<file path="src/rtl/ultrasound_pkg.sv">
// Shared types and constants for the ultrasound ping scheduler.
package ultrasound_pkg;

  localparam int CLK_HZ = 27000000;
  localparam int IDX_W = 4;
  localparam logic [7:0] NO_RETURN = 8'hFF;

  typedef enum logic [2:0] {
    IDLE        = 3'd0,
    SELECT      = 3'd1,
    START       = 3'd2,
    WAIT_RESULT = 3'd3,
    HOLDOFF     = 3'd4,
    FINISH      = 3'd5
  } sched_state_e;

endpackage

</file>
<file path="src/rtl/ultrasound_ping_scheduler_cycle_timer.sv">
// Loadable down-counter; expired is high while the count sits at zero.
module cycle_timer
  import ultrasound_pkg::*;
#(
  parameter int WIDTH = 32
) (
  input  logic             clock,
  input  logic             reset,
  input  logic             load,
  input  logic [WIDTH-1:0] load_value,
  output logic             expired
);

  logic [WIDTH-1:0] count_q, count_d;

  always_comb begin
    count_d = count_q;
    if (load) begin
      count_d = load_value;
    end else if (count_q != '0) begin
      count_d = count_q - WIDTH'(1);
    end
  end

  always_ff @(posedge clock) begin
    if (!reset) begin
      count_q <= '0;
    end else begin
      count_q <= count_d;
    end
  end

  assign expired = (count_q == '0);

endmodule

</file>
<file path="src/rtl/ultrasound_ping_scheduler.sv">
// Pings sensors one at a time through a shared ranging engine, with retries and holdoff.
// Define ULTRASOUND_SCHED_STATS_EN to count failed attempts on error_count.
module ultrasound_ping_scheduler
  import ultrasound_pkg::*;
#(
  parameter int NUM_SENSORS        = 10,
  parameter int HOLDOFF_CYCLES     = 1620000,
  parameter int SCAN_PERIOD_CYCLES = 2700000,
  parameter int WATCHDOG_CYCLES    = 1100000,
  parameter int MAX_RETRIES        = 2
) (
  input  logic                   clock,
  input  logic                   reset,
  input  logic                   enable,
  input  logic                   scan_request,
  input  logic [NUM_SENSORS-1:0] sensor_mask,
  output logic                   range_start,
  output logic [IDX_W-1:0]       range_sel,
  input  logic                   range_valid,
  input  logic                   range_error,
  input  logic [7:0]             range_distance,
  output logic                   result_valid,
  output logic [IDX_W-1:0]       result_sensor,
  output logic [7:0]             result_distance,
  output logic                   result_error,
  output logic [IDX_W-1:0]       nearest_sensor,
  output logic [7:0]             nearest_distance,
  output logic                   scan_done,
  output logic [15:0]            error_count,
  output logic [2:0]             state
);

  localparam int TMR_W = 32;
  localparam int CNT_W = IDX_W + 1;
  localparam int RTY_W = 4;
  localparam logic [TMR_W-1:0] HOLD_LOAD   = TMR_W'(HOLDOFF_CYCLES);
  localparam logic [TMR_W-1:0] WDOG_LOAD   = TMR_W'(WATCHDOG_CYCLES);
  localparam logic [TMR_W-1:0] PERIOD_LOAD = TMR_W'(SCAN_PERIOD_CYCLES);
  localparam logic [RTY_W-1:0] RETRY_LIMIT = RTY_W'(MAX_RETRIES);

  sched_state_e           state_q, state_d;
  logic [NUM_SENSORS-1:0] mask_q, mask_d;
  logic [CNT_W-1:0]       idx_q, idx_d;
  logic [IDX_W-1:0]       sel_q, sel_d;
  logic [RTY_W-1:0]       retry_q, retry_d;
  logic                   retrying_q, retrying_d;
  logic [7:0]             best_q, best_d;
  logic [IDX_W-1:0]       best_idx_q, best_idx_d;
  logic                   result_valid_q, result_valid_d;
  logic [IDX_W-1:0]       result_sensor_q, result_sensor_d;
  logic [7:0]             result_distance_q, result_distance_d;
  logic                   result_error_q, result_error_d;
  logic [IDX_W-1:0]       nearest_sensor_q, nearest_sensor_d;
  logic [7:0]             nearest_distance_q, nearest_distance_d;

  logic                   found;
  logic [IDX_W-1:0]       found_idx;
  logic                   tmr_load, tmr_expired;
  logic [TMR_W-1:0]       tmr_value;
  logic                   per_load, per_expired;
  logic                   ok_evt, fail_evt;

  // Holdoff and watchdog never run at the same time, so they share one counter.
  cycle_timer #(.WIDTH(TMR_W)) u_step_timer (
    .clock      (clock),
    .reset      (reset),
    .load       (tmr_load),
    .load_value (tmr_value),
    .expired    (tmr_expired)
  );

  cycle_timer #(.WIDTH(TMR_W)) u_period_timer (
    .clock      (clock),
    .reset      (reset),
    .load       (per_load),
    .load_value (PERIOD_LOAD),
    .expired    (per_expired)
  );

  // Descending scan so the last hit wins, leaving the lowest eligible index.
  always_comb begin
    found     = 1'b0;
    found_idx = '0;
    for (int i = NUM_SENSORS - 1; i >= 0; i--) begin
      if (mask_q[i] && (CNT_W'(i) >= idx_q)) begin
        found     = 1'b1;
        found_idx = IDX_W'(i);
      end
    end
  end

  assign ok_evt   = (state_q == WAIT_RESULT) && range_valid && !range_error &&
                    (range_distance != 8'd0);
  assign fail_evt = (state_q == WAIT_RESULT) &&
                    ((range_valid && (range_error || range_distance == 8'd0)) ||
                     (!range_valid && tmr_expired));

  always_comb begin
    state_d            = state_q;
    mask_d             = mask_q;
    idx_d              = idx_q;
    sel_d              = sel_q;
    retry_d            = retry_q;
    retrying_d         = retrying_q;
    best_d             = best_q;
    best_idx_d         = best_idx_q;
    result_valid_d     = 1'b0;
    result_sensor_d    = result_sensor_q;
    result_distance_d  = result_distance_q;
    result_error_d     = result_error_q;
    nearest_sensor_d   = nearest_sensor_q;
    nearest_distance_d = nearest_distance_q;
    tmr_load           = 1'b0;
    tmr_value          = HOLD_LOAD;
    per_load           = 1'b0;

    case (state_q)
      IDLE: begin
        if (scan_request || (enable && per_expired)) begin
          mask_d     = sensor_mask;
          idx_d      = '0;
          retry_d    = '0;
          retrying_d = 1'b0;
          best_d     = NO_RETURN;
          best_idx_d = '0;
          per_load   = 1'b1;
          state_d    = SELECT;
        end
      end
      SELECT: begin
        if (found) begin
          sel_d   = found_idx;
          state_d = START;
        end else begin
          state_d = FINISH;
        end
      end
      START: begin
        tmr_load  = 1'b1;
        tmr_value = WDOG_LOAD;
        state_d   = WAIT_RESULT;
      end
      WAIT_RESULT: begin
        if (fail_evt) begin
          tmr_load = 1'b1;
          state_d  = HOLDOFF;
          if (retry_q < RETRY_LIMIT) begin
            retry_d    = retry_q + RTY_W'(1);
            retrying_d = 1'b1;
          end else begin
            retrying_d        = 1'b0;
            result_valid_d    = 1'b1;
            result_sensor_d   = sel_q;
            result_distance_d = NO_RETURN;
            result_error_d    = 1'b1;
          end
        end else if (ok_evt) begin
          tmr_load          = 1'b1;
          state_d           = HOLDOFF;
          retrying_d        = 1'b0;
          result_valid_d    = 1'b1;
          result_sensor_d   = sel_q;
          result_distance_d = range_distance;
          result_error_d    = 1'b0;
          if (range_distance < best_q) begin
            best_d     = range_distance;
            best_idx_d = sel_q;
          end
        end
      end
      HOLDOFF: begin
        if (tmr_expired) begin
          if (retrying_q) begin
            retrying_d = 1'b0;
            state_d    = START;
          end else begin
            retry_d = '0;
            idx_d   = {1'b0, sel_q} + CNT_W'(1);
            state_d = SELECT;
          end
        end
      end
      FINISH: begin
        nearest_sensor_d   = best_idx_q;
        nearest_distance_d = best_q;
        state_d            = IDLE;
      end
      default: state_d = IDLE;
    endcase
  end

  always_ff @(posedge clock) begin
    if (!reset) begin
      state_q            <= IDLE;
      mask_q             <= '0;
      idx_q              <= '0;
      sel_q              <= '0;
      retry_q            <= '0;
      retrying_q         <= 1'b0;
      best_q             <= NO_RETURN;
      best_idx_q         <= '0;
      result_valid_q     <= 1'b0;
      result_sensor_q    <= '0;
      result_distance_q  <= '0;
      result_error_q     <= 1'b0;
      nearest_sensor_q   <= '0;
      nearest_distance_q <= NO_RETURN;
    end else begin
      state_q            <= state_d;
      mask_q             <= mask_d;
      idx_q              <= idx_d;
      sel_q              <= sel_d;
      retry_q            <= retry_d;
      retrying_q         <= retrying_d;
      best_q             <= best_d;
      best_idx_q         <= best_idx_d;
      result_valid_q     <= result_valid_d;
      result_sensor_q    <= result_sensor_d;
      result_distance_q  <= result_distance_d;
      result_error_q     <= result_error_d;
      nearest_sensor_q   <= nearest_sensor_d;
      nearest_distance_q <= nearest_distance_d;
    end
  end

`ifdef ULTRASOUND_SCHED_STATS_EN
  logic [15:0] err_cnt_q, err_cnt_d;

  always_comb begin
    err_cnt_d = err_cnt_q;
    if (fail_evt && (err_cnt_q != 16'hFFFF)) begin
      err_cnt_d = err_cnt_q + 16'd1;
    end
  end

  always_ff @(posedge clock) begin
    if (!reset) begin
      err_cnt_q <= '0;
    end else begin
      err_cnt_q <= err_cnt_d;
    end
  end

  assign error_count = err_cnt_q;
`else
  assign error_count = 16'h0000;
`endif

  // Gated by reset so no ping leaves in the cycle that reset is being sampled.
  assign range_start      = (state_q == START) && reset;
  assign range_sel        = sel_q;
  assign result_valid     = result_valid_q;
  assign result_sensor    = result_sensor_q;
  assign result_distance  = result_distance_q;
  assign result_error     = result_error_q;
  assign nearest_sensor   = nearest_sensor_q;
  assign nearest_distance = nearest_distance_q;
  assign scan_done        = (state_q == FINISH);
  assign state            = state_q;

endmodule

</file>
<file path="config.mk">
export PLATFORM = ihp-sg13g2
export DESIGN_NAME = ultrasound_ping_scheduler
export DESIGN_NICKNAME = d
export VERILOG_FILES = /design/src/rtl/ultrasound_pkg.sv /design/src/rtl/ultrasound_ping_scheduler_cycle_timer.sv /design/src/rtl/ultrasound_ping_scheduler.sv
export SDC_FILE = /design/constraint.sdc
export NUM_CORES = 1
export LEC_CHECK = 0
export ABC_AREA = 1
export BUFFER_PORTS_ARGS = -buffer_cell sg13g2_buf_1
export CORE_MARGIN = 25
export CORE_UTILIZATION = 56
export DETAILED_ROUTE_END_ITERATION = 6
export PLACE_DENSITY = 0.79
export SYNTH_ARGS = -nofsm -noshare
export SYNTH_HDL_FRONTEND = slang
export SYNTH_SLANG_ARGS = --single-unit
</file>
<file path="constraint.sdc">
create_clock -name clock -period 1.98 [get_ports clock]
set_clock_uncertainty 0.2 [all_clocks]
set_input_delay 0.099 -clock clock [delete_from_list [all_inputs] [get_ports clock]]
set_output_delay 0.099 -clock clock [all_outputs]
set_load 0.01 [all_outputs]
</file>
==> results of run 1 <==
[report_power, final]
group | switching [mW] | internal (mW) | total [mW]
logic | 1.83 | 1.18 | 3.01
registers | 0.331 | 4.54 | 4.87
clock network | 0.955 | 2.39 | 3.35
[cell families after synthesis]
group	Yosys count
other cells	2
simple gates	319
compound gates	178
buf+inv	154
xor+xnor	18
flops	129
[layer usage]
metal | GRT usage (%) | part of all wire [%]
Metal2 | 21.4 | 53
Metal3 | 12.9 | 43
Metal4 | 0 | 4.4
Metal5 | 0 | 0
[flip-flops by register name (all words and copies together), names as in the netlist, 4 cells and up]
| register | flops |
|---|---|
| u_period_timer.count_q | 32 |
| u_step_timer.count_q | 32 |
| mask_q | 10 |
| best_q | 8 |
| nearest_distance | 8 |
| result_distance | 8 |
| idx_q | 5 |
| best_idx_q | 4 |
| nearest_sensor | 4 |
| range_sel | 4 |
| result_sensor | 4 |
| retry_q | 4 |
[worst reg2reg max path: stages, from the launching register on]
cell and delay, ps:
dfrbpq_1 190, nor2_2 70, nand2_2 50, nor2_2 70, nand3_1 180, buf_1 120, nor2_2 70, nand4_1 150
nand2_2 90, nand2_2 130, buf_1 120, nand2_1 80, buf_1 170, a221oi_1 70
[path summary, 6_finish.rpt]
kind	start	end	slack [ps]	cells past startpoint
setup reg to reg	u_period_timer.count_q[9]	u_period_timer.count_q[3]	80	13
hold reg to reg	u_step_timer.count_q[31]	u_step_timer.count_q[31]	80	2
hold / removal	enable	mask_q[5]	40	6
setup / recovery	u_period_timer.count_q[9]	u_period_timer.count_q[3]	80	13
[area by class of cell]
type | instances | area (µm²)
Sequential cell | 129 | 6330
Clock buffer | 49 | 1500
Timing Repair Buffer | 168 | 1500
Inverter | 107 | 597
Fill cell | 915 | 5160
Clock inverter | 1 | 5.44
Tie cell | 145 | 1050
Multi-Input combinational cell | 515 | 4740
[timing repair]
action,in CTS,in global routing
hold buffers,22,0
gates resized for setup,1,40
hold endpoints to repair,48,0
setup endpoints to repair,9,96
setup buffers,3,31
pin swaps,1,16
[synth_stat cells, drive strengths merged, types with 5 or more instances]
cell type / number
dfrbpq: 129
inv: 107
nand2: 106
a21oi: 95
nor2: 89
o21ai: 57
nor3: 48
buf: 47
nand3: 28
nand2b: 15
xnor2: 14
a22oi: 13
nand4: 10
a221oi: 8
nor4: 7
a21o: 5
nand3b: 5
nor2b: 5
==> results.txt, run 1 <==
Syn Inst Count = 800
# setup viols final = 0
Xor and xnor area share after synthesis = 2.18%
Crit path max-delay cell type = dfrbpq_1
Commonest non-fill, non-tap cell in the layout = tiehi
Synth top area cells = dfrbpq_1 (53%), a21oi_1 (7.0%), nand2_1 (6.2%)
Synthesized cell area = 12,000 µm²
Pwr dens = 713 nW/µm²
Tot GR Track Use = 8.36%
Critical path peak fanout = 6
First-pass GRT wire length = 38,400 µm
Routed Antenna Nets = 0
Max H-tree Level = 5
CTS buffer count = 49
Slack of the critical path = 78.2 ps
Min cycle time layout = 1900 ps
DR pass1 iterations = 5
Core Rows = 38
Placed cell areas = 13,500 µm²
MaxCap Viol Count = 0
Worst-Skew Late Latency = 370 ps
Clock sinks = 129
Status = complete, but fails checks
Reg clk slew, reported paths = 30 ps
Die Area = 38,500 µm²
Post-DP HPWL = 16,800 µm
Tot Pwr = 11.2 mW
Crit share post-route = 96.0%
Ratio of cells with drive above 1 in the final layout = 10.4%
Pre-CTS setup slack = -39.0 ps
Unrepaired setup endpoints after global routing = yes
CTS Buffer Depth = 3
F_max = 0.526 GHz
Dpl cells = 1,008
Via density = 5.53
Die Y-Extent = 196 µm
Final Util = 75.3%
CP bufs+invs = 3
Share of the synthesized area in the top cell type = 52.8%
Top FF cell, synth = dfrbpq_1
Required time of the critical path = 2000 ps
Vias in the first global route = 6,156
Metal2 WL = 12,700 µm
Die width = 196 µm
CP Launch Type = register
Simple-Gate Fraction of Synth Area = 22.4%
Worst Hold Class = primary input to register
Synth Register Bits = 129
WL final = 24,100 µm
Post-synth top area cell = dfrbpq_1
WL per Instance = 21.6 µm
Metal3 WL = 10,400 µm
Largest net degree at the start of global routing = 17
Number of antenna diodes = 0
Routed wl Metal4 = 1050 µm
Drt drc = 0
Initial drt markers = 324
CP top delay family = simple AND/OR/NAND/NOR gates
Most frequent cells in the layout = tiehi (129), buf_1 (128), dfrbpq_1 (124)
Slowest Stage Delay on Critical Path = 190 ps
Max-fanout violation count = 1
VDD IR-drop max = 0.0129 V
Via count = 6,164
Setup TNS Final = 0 ps
Synth Warn # = 1
Layout Cells excl Fill = 1,114
Pins over their slew limit = 0
CTS tree = done
Total grt overflow = 0
Compound-Gate Fraction of Synth Area = 14.3%
Layout area overhead = 31.4%
Hold WS = 44.2 ps
Post-synthesis mux area share = 0%
Core Box Area = 20,900 µm²
Cell area after layout = 15,700 µm²
Initial antenna violation count = 0
Crit Path Category = register to register
Crit end category = register
Synth cell types = 32
Crit path DAT = 1920 ps
Leak = 428 nW
Count of input and output buffers = 58
Gp weighted congestion = 0.504
# Taps = 0
Least-Margin Pin Slew = 305 ps
Slew headroom = 87.8%
Largest family of logic cells by synthesized area = simple AND/OR/NAND/NOR gates
Sequential fraction of the synthesis area = 52.8%
Final nets = 1,139
Syn_area_per_cell = 15.0 µm²
Crit path cell chain = nor2_2, nand2_2, nor2_2, nand3_1, buf_1, nor2_2, nand4_1, nand2_2, nand2_2, buf_1, nand2_1, buf_1, a221oi_1
Initial Util = 57.3%
Number of I/O pins = 75
Violated checks = fanout limit
Final Hold Fails = 0
Root Buffer Master = buf_8
Note: power is estimated with default switching activity, not from simulation.
==> inputs of run 2 (changes only) <==
- ABC_AREA: 1 -> 0
- CORE_MARGIN: 25 -> not set
==> run 2 against run 1 <==
The run still ends with fanout limit unresolved. Sequential share of layout area grew 0.47 points. Non-clock buffer count is 21 lower. Critical path depth decreased by 4. Die area fell by 14%. Total power is 11% lower. Sequential power decreased by 9.4%. Clock power hardly changed. Synthesized area is 1.6% higher. Count of clock-buffer cells in the layout unchanged. Wire length shrank 4.4%. Synthesized cell count shrank 3.8%. Register-to-register slack is essentially flat. Critical path type unchanged. Largest cell class unchanged.
==> results.txt, run 2 <==
Top Registers = u_period_timer.count_q x32, u_step_timer.count_q x32, mask_q x10
Register area = 6320 µm²
Pwr dens = 646 nW/µm²
Crit path max-delay cell type = or4_1
Critical path peak fanout = 4
Via count = 5,790
WL per Instance = 22.0 µm
Cell area after layout = 15,500 µm²
Core Box Area = 21,100 µm²
Tot GR Track Use = 9.47%
Post-synth top cells = dfrbpq_1 (129), nand2_1 (88), nor2_1 (84)
Status = complete, but fails checks
Syn Inst Count = 770
Sequential fraction of the synthesis area = 51.9%
Die Area = 33,300 µm²
Number of antenna diodes = 0
Initial Util = 57.7%
Root Buffer Master = buf_8
Syn_area_per_cell = 15.8 µm²
Post-DP HPWL = 16,700 µm
CP bufs+invs = 1
Metal2 GRT Util = 25.8%
Placed cell areas = 13,500 µm²
Crit Path Category = register to register
Max H-tree Level = 5
Worst-Skew Late Latency = 380 ps
Pre-CTS setup slack = 83.3 ps
Initial antenna violation count = 0
Least-Margin Pin Slew = 278 ps
CTS tree = done
Post-synthesis mux area share = 0%
Tot Pwr = 10.0 mW
Routed Antenna Nets = 0
Hold WS = 64.3 ps
MaxCap Viol Count = 0
Most used routing layer = Metal2
WL final = 23,000 µm
CTS Buffer Depth = 3
# setup viols final = 0
Pins over their slew limit = 0
F_max = 0.525 GHz
Ratio of cells with drive above 1 in the final layout = 7.35%
Violated checks = fanout limit
Final nets = 1,072
Setup TNS Final = 0 ps
# Taps = 0
Synth top area cells = dfrbpq_1 (52%), o21ai_1 (5.7%), nand2_1 (5.2%)
Synth Warn # = 1
Synth cell types = 33
CP Launch Type = register
Die Y-Extent = 182 µm
Most frequent cells in the layout = dfrbpq_1 (129), tiehi (129), buf_1 (117)
Cell with the most instances after synthesis = dfrbpq_1
Leak = 448 nW
Crit share post-route = 96.2%
Gp weighted congestion = 0.479
Slew headroom = 88.9%
Crit path cell chain = or4_1, nor3_1, nand3b_1, buf_2, nor2_2, nand3_1, or3_1, or3_1, a21oi_1
Crit-path most repeated cell = or3_1
Crit path DAT = 1950 ps
Filler cell count = 943
Slowest Stage Delay on Critical Path = 250 ps
Die width = 182 µm
Count of input and output buffers = 58
Simple-Gate Fraction of Synth Area = 25.2%
Reg clk slew, reported paths = 20 ps
Drt drc = 0
R2r setup slk = 80 ps
VDD IR-drop max = 0.0102 V
Layout area overhead = 27.6%
CTS buffer count = 49
Total grt overflow = 0
Routing usage on Metal4 = 0.0540%
First-pass GRT wire length = 36,600 µm
Clock sinks = 129
Largest net degree at the start of global routing = 17
Min cycle time layout = 1900 ps
Xor and xnor area share after synthesis = 4.65%
Largest family of logic cells by synthesized area = simple AND/OR/NAND/NOR gates
Crit end category = register
Final Hold Fails = 0
Via density = 5.53
Area taken by multi-input logic gates = 5210 µm²
Required time of the critical path = 2030 ps
Compound-Gate Fraction of Synth Area = 12.4%
Synthesized cell area = 12,200 µm²
Number of I/O pins = 75
Max-fanout violation count = 1
Slack of the critical path = 75.5 ps
Share of the synthesized area in the top cell type = 51.9%
Vias in the first global route = 5,849
CP top delay family = simple AND/OR/NAND/NOR gates
Post-synth top area cell = dfrbpq_1
GR Metal3 Demand/Resource = 13.4%
DR pass1 iterations = 4
Worst Hold Class = primary input to register
Top FF cell, synth = dfrbpq_1
Synth Register Bits = 129
Core Rows = 38
Initial drt markers = 287
==> run 2: cell types whose count changed in the layout (fill, tap and decap cells not counted), sizes merged, moves of 18 or more <==
cell,previous run,this run
buf,195,174
nor2b,5,32
nand2,106,88
inv,108,27
a21oi,95,64
o21ai,57,76
==> run 2: repair_timing <==
item,CTS,global route
resized for setup,0,15
setup endpoints to repair,0,38
hold endpoints to repair,49,0
setup buffers,0,11
hold buffers,22,0
==> run 2: per-stage QoR <==
step	utilization, %	std cells
6_report	73.6	1047
3_3_place_gp	64.0	964
4_1_cts	72.8	1036
2_1_floorplan	-	913
5_1_grt	73.6	1047
3_5_place_dp	64.0	964
==> run 2: worst paths after layout <==
kind | startpoint | to | depth (start not counted)
setup / recovery | u_step_timer.count_q[15] | u_step_timer.count_q[29] | 9
setup reg to reg | u_step_timer.count_q[15] | u_step_timer.count_q[29] | 9
hold reg to reg | retry_q[2] | retry_q[2] | 1
hold / removal | sensor_mask[6] | mask_q[6] | 4
==> run 2: cells by family after synthesis <==
| logic type | after synthesis |
|---|---|
| other cells | 2 |
| flops | 129 |
| simple gates | 351 |
| buf+inv | 89 |
| compound gates | 160 |
| xor+xnor | 39 |
==> run 2: worst reg2reg max path, stage by stage, from the launching register on <==
cell and delay (ps):
dfrbpq_1 200, or4_1 250, nor3_1 130, nand3b_1 160, buf_2 140, nor2_2 110, nand3_1 140, or3_1 230
or3_1 160, a21oi_1 70
==> run 2: per-layer routing <==
metal,wire length [µm],share of wire (%),up-vias
Metal3,9310,40,125
Metal4,842,3.7,0
Metal2,12900,56,2559
Metal1,-,-,3106
Metal5,0,0,-
==> run 2: power breakdown <==
group,internal (mW),switching (mW),total (mW)
Clock,2.39,0.961,3.35
Combinational,0.972,1.29,2.26
Sequential,4.14,0.269,4.41
Total,7.51,2.52,10.0
==> run 2: final cells by class <==
class | instances | area share, %
clock buffers | 49 | 9.69
clock inverters | 1 | 0.0351
inverters | 26 | 0.911
multi-input cells | 550 | 33.6
flip-flops and latches | 129 | 40.7
tie cells | 145 | 6.78
repair buffers | 147 | 8.32
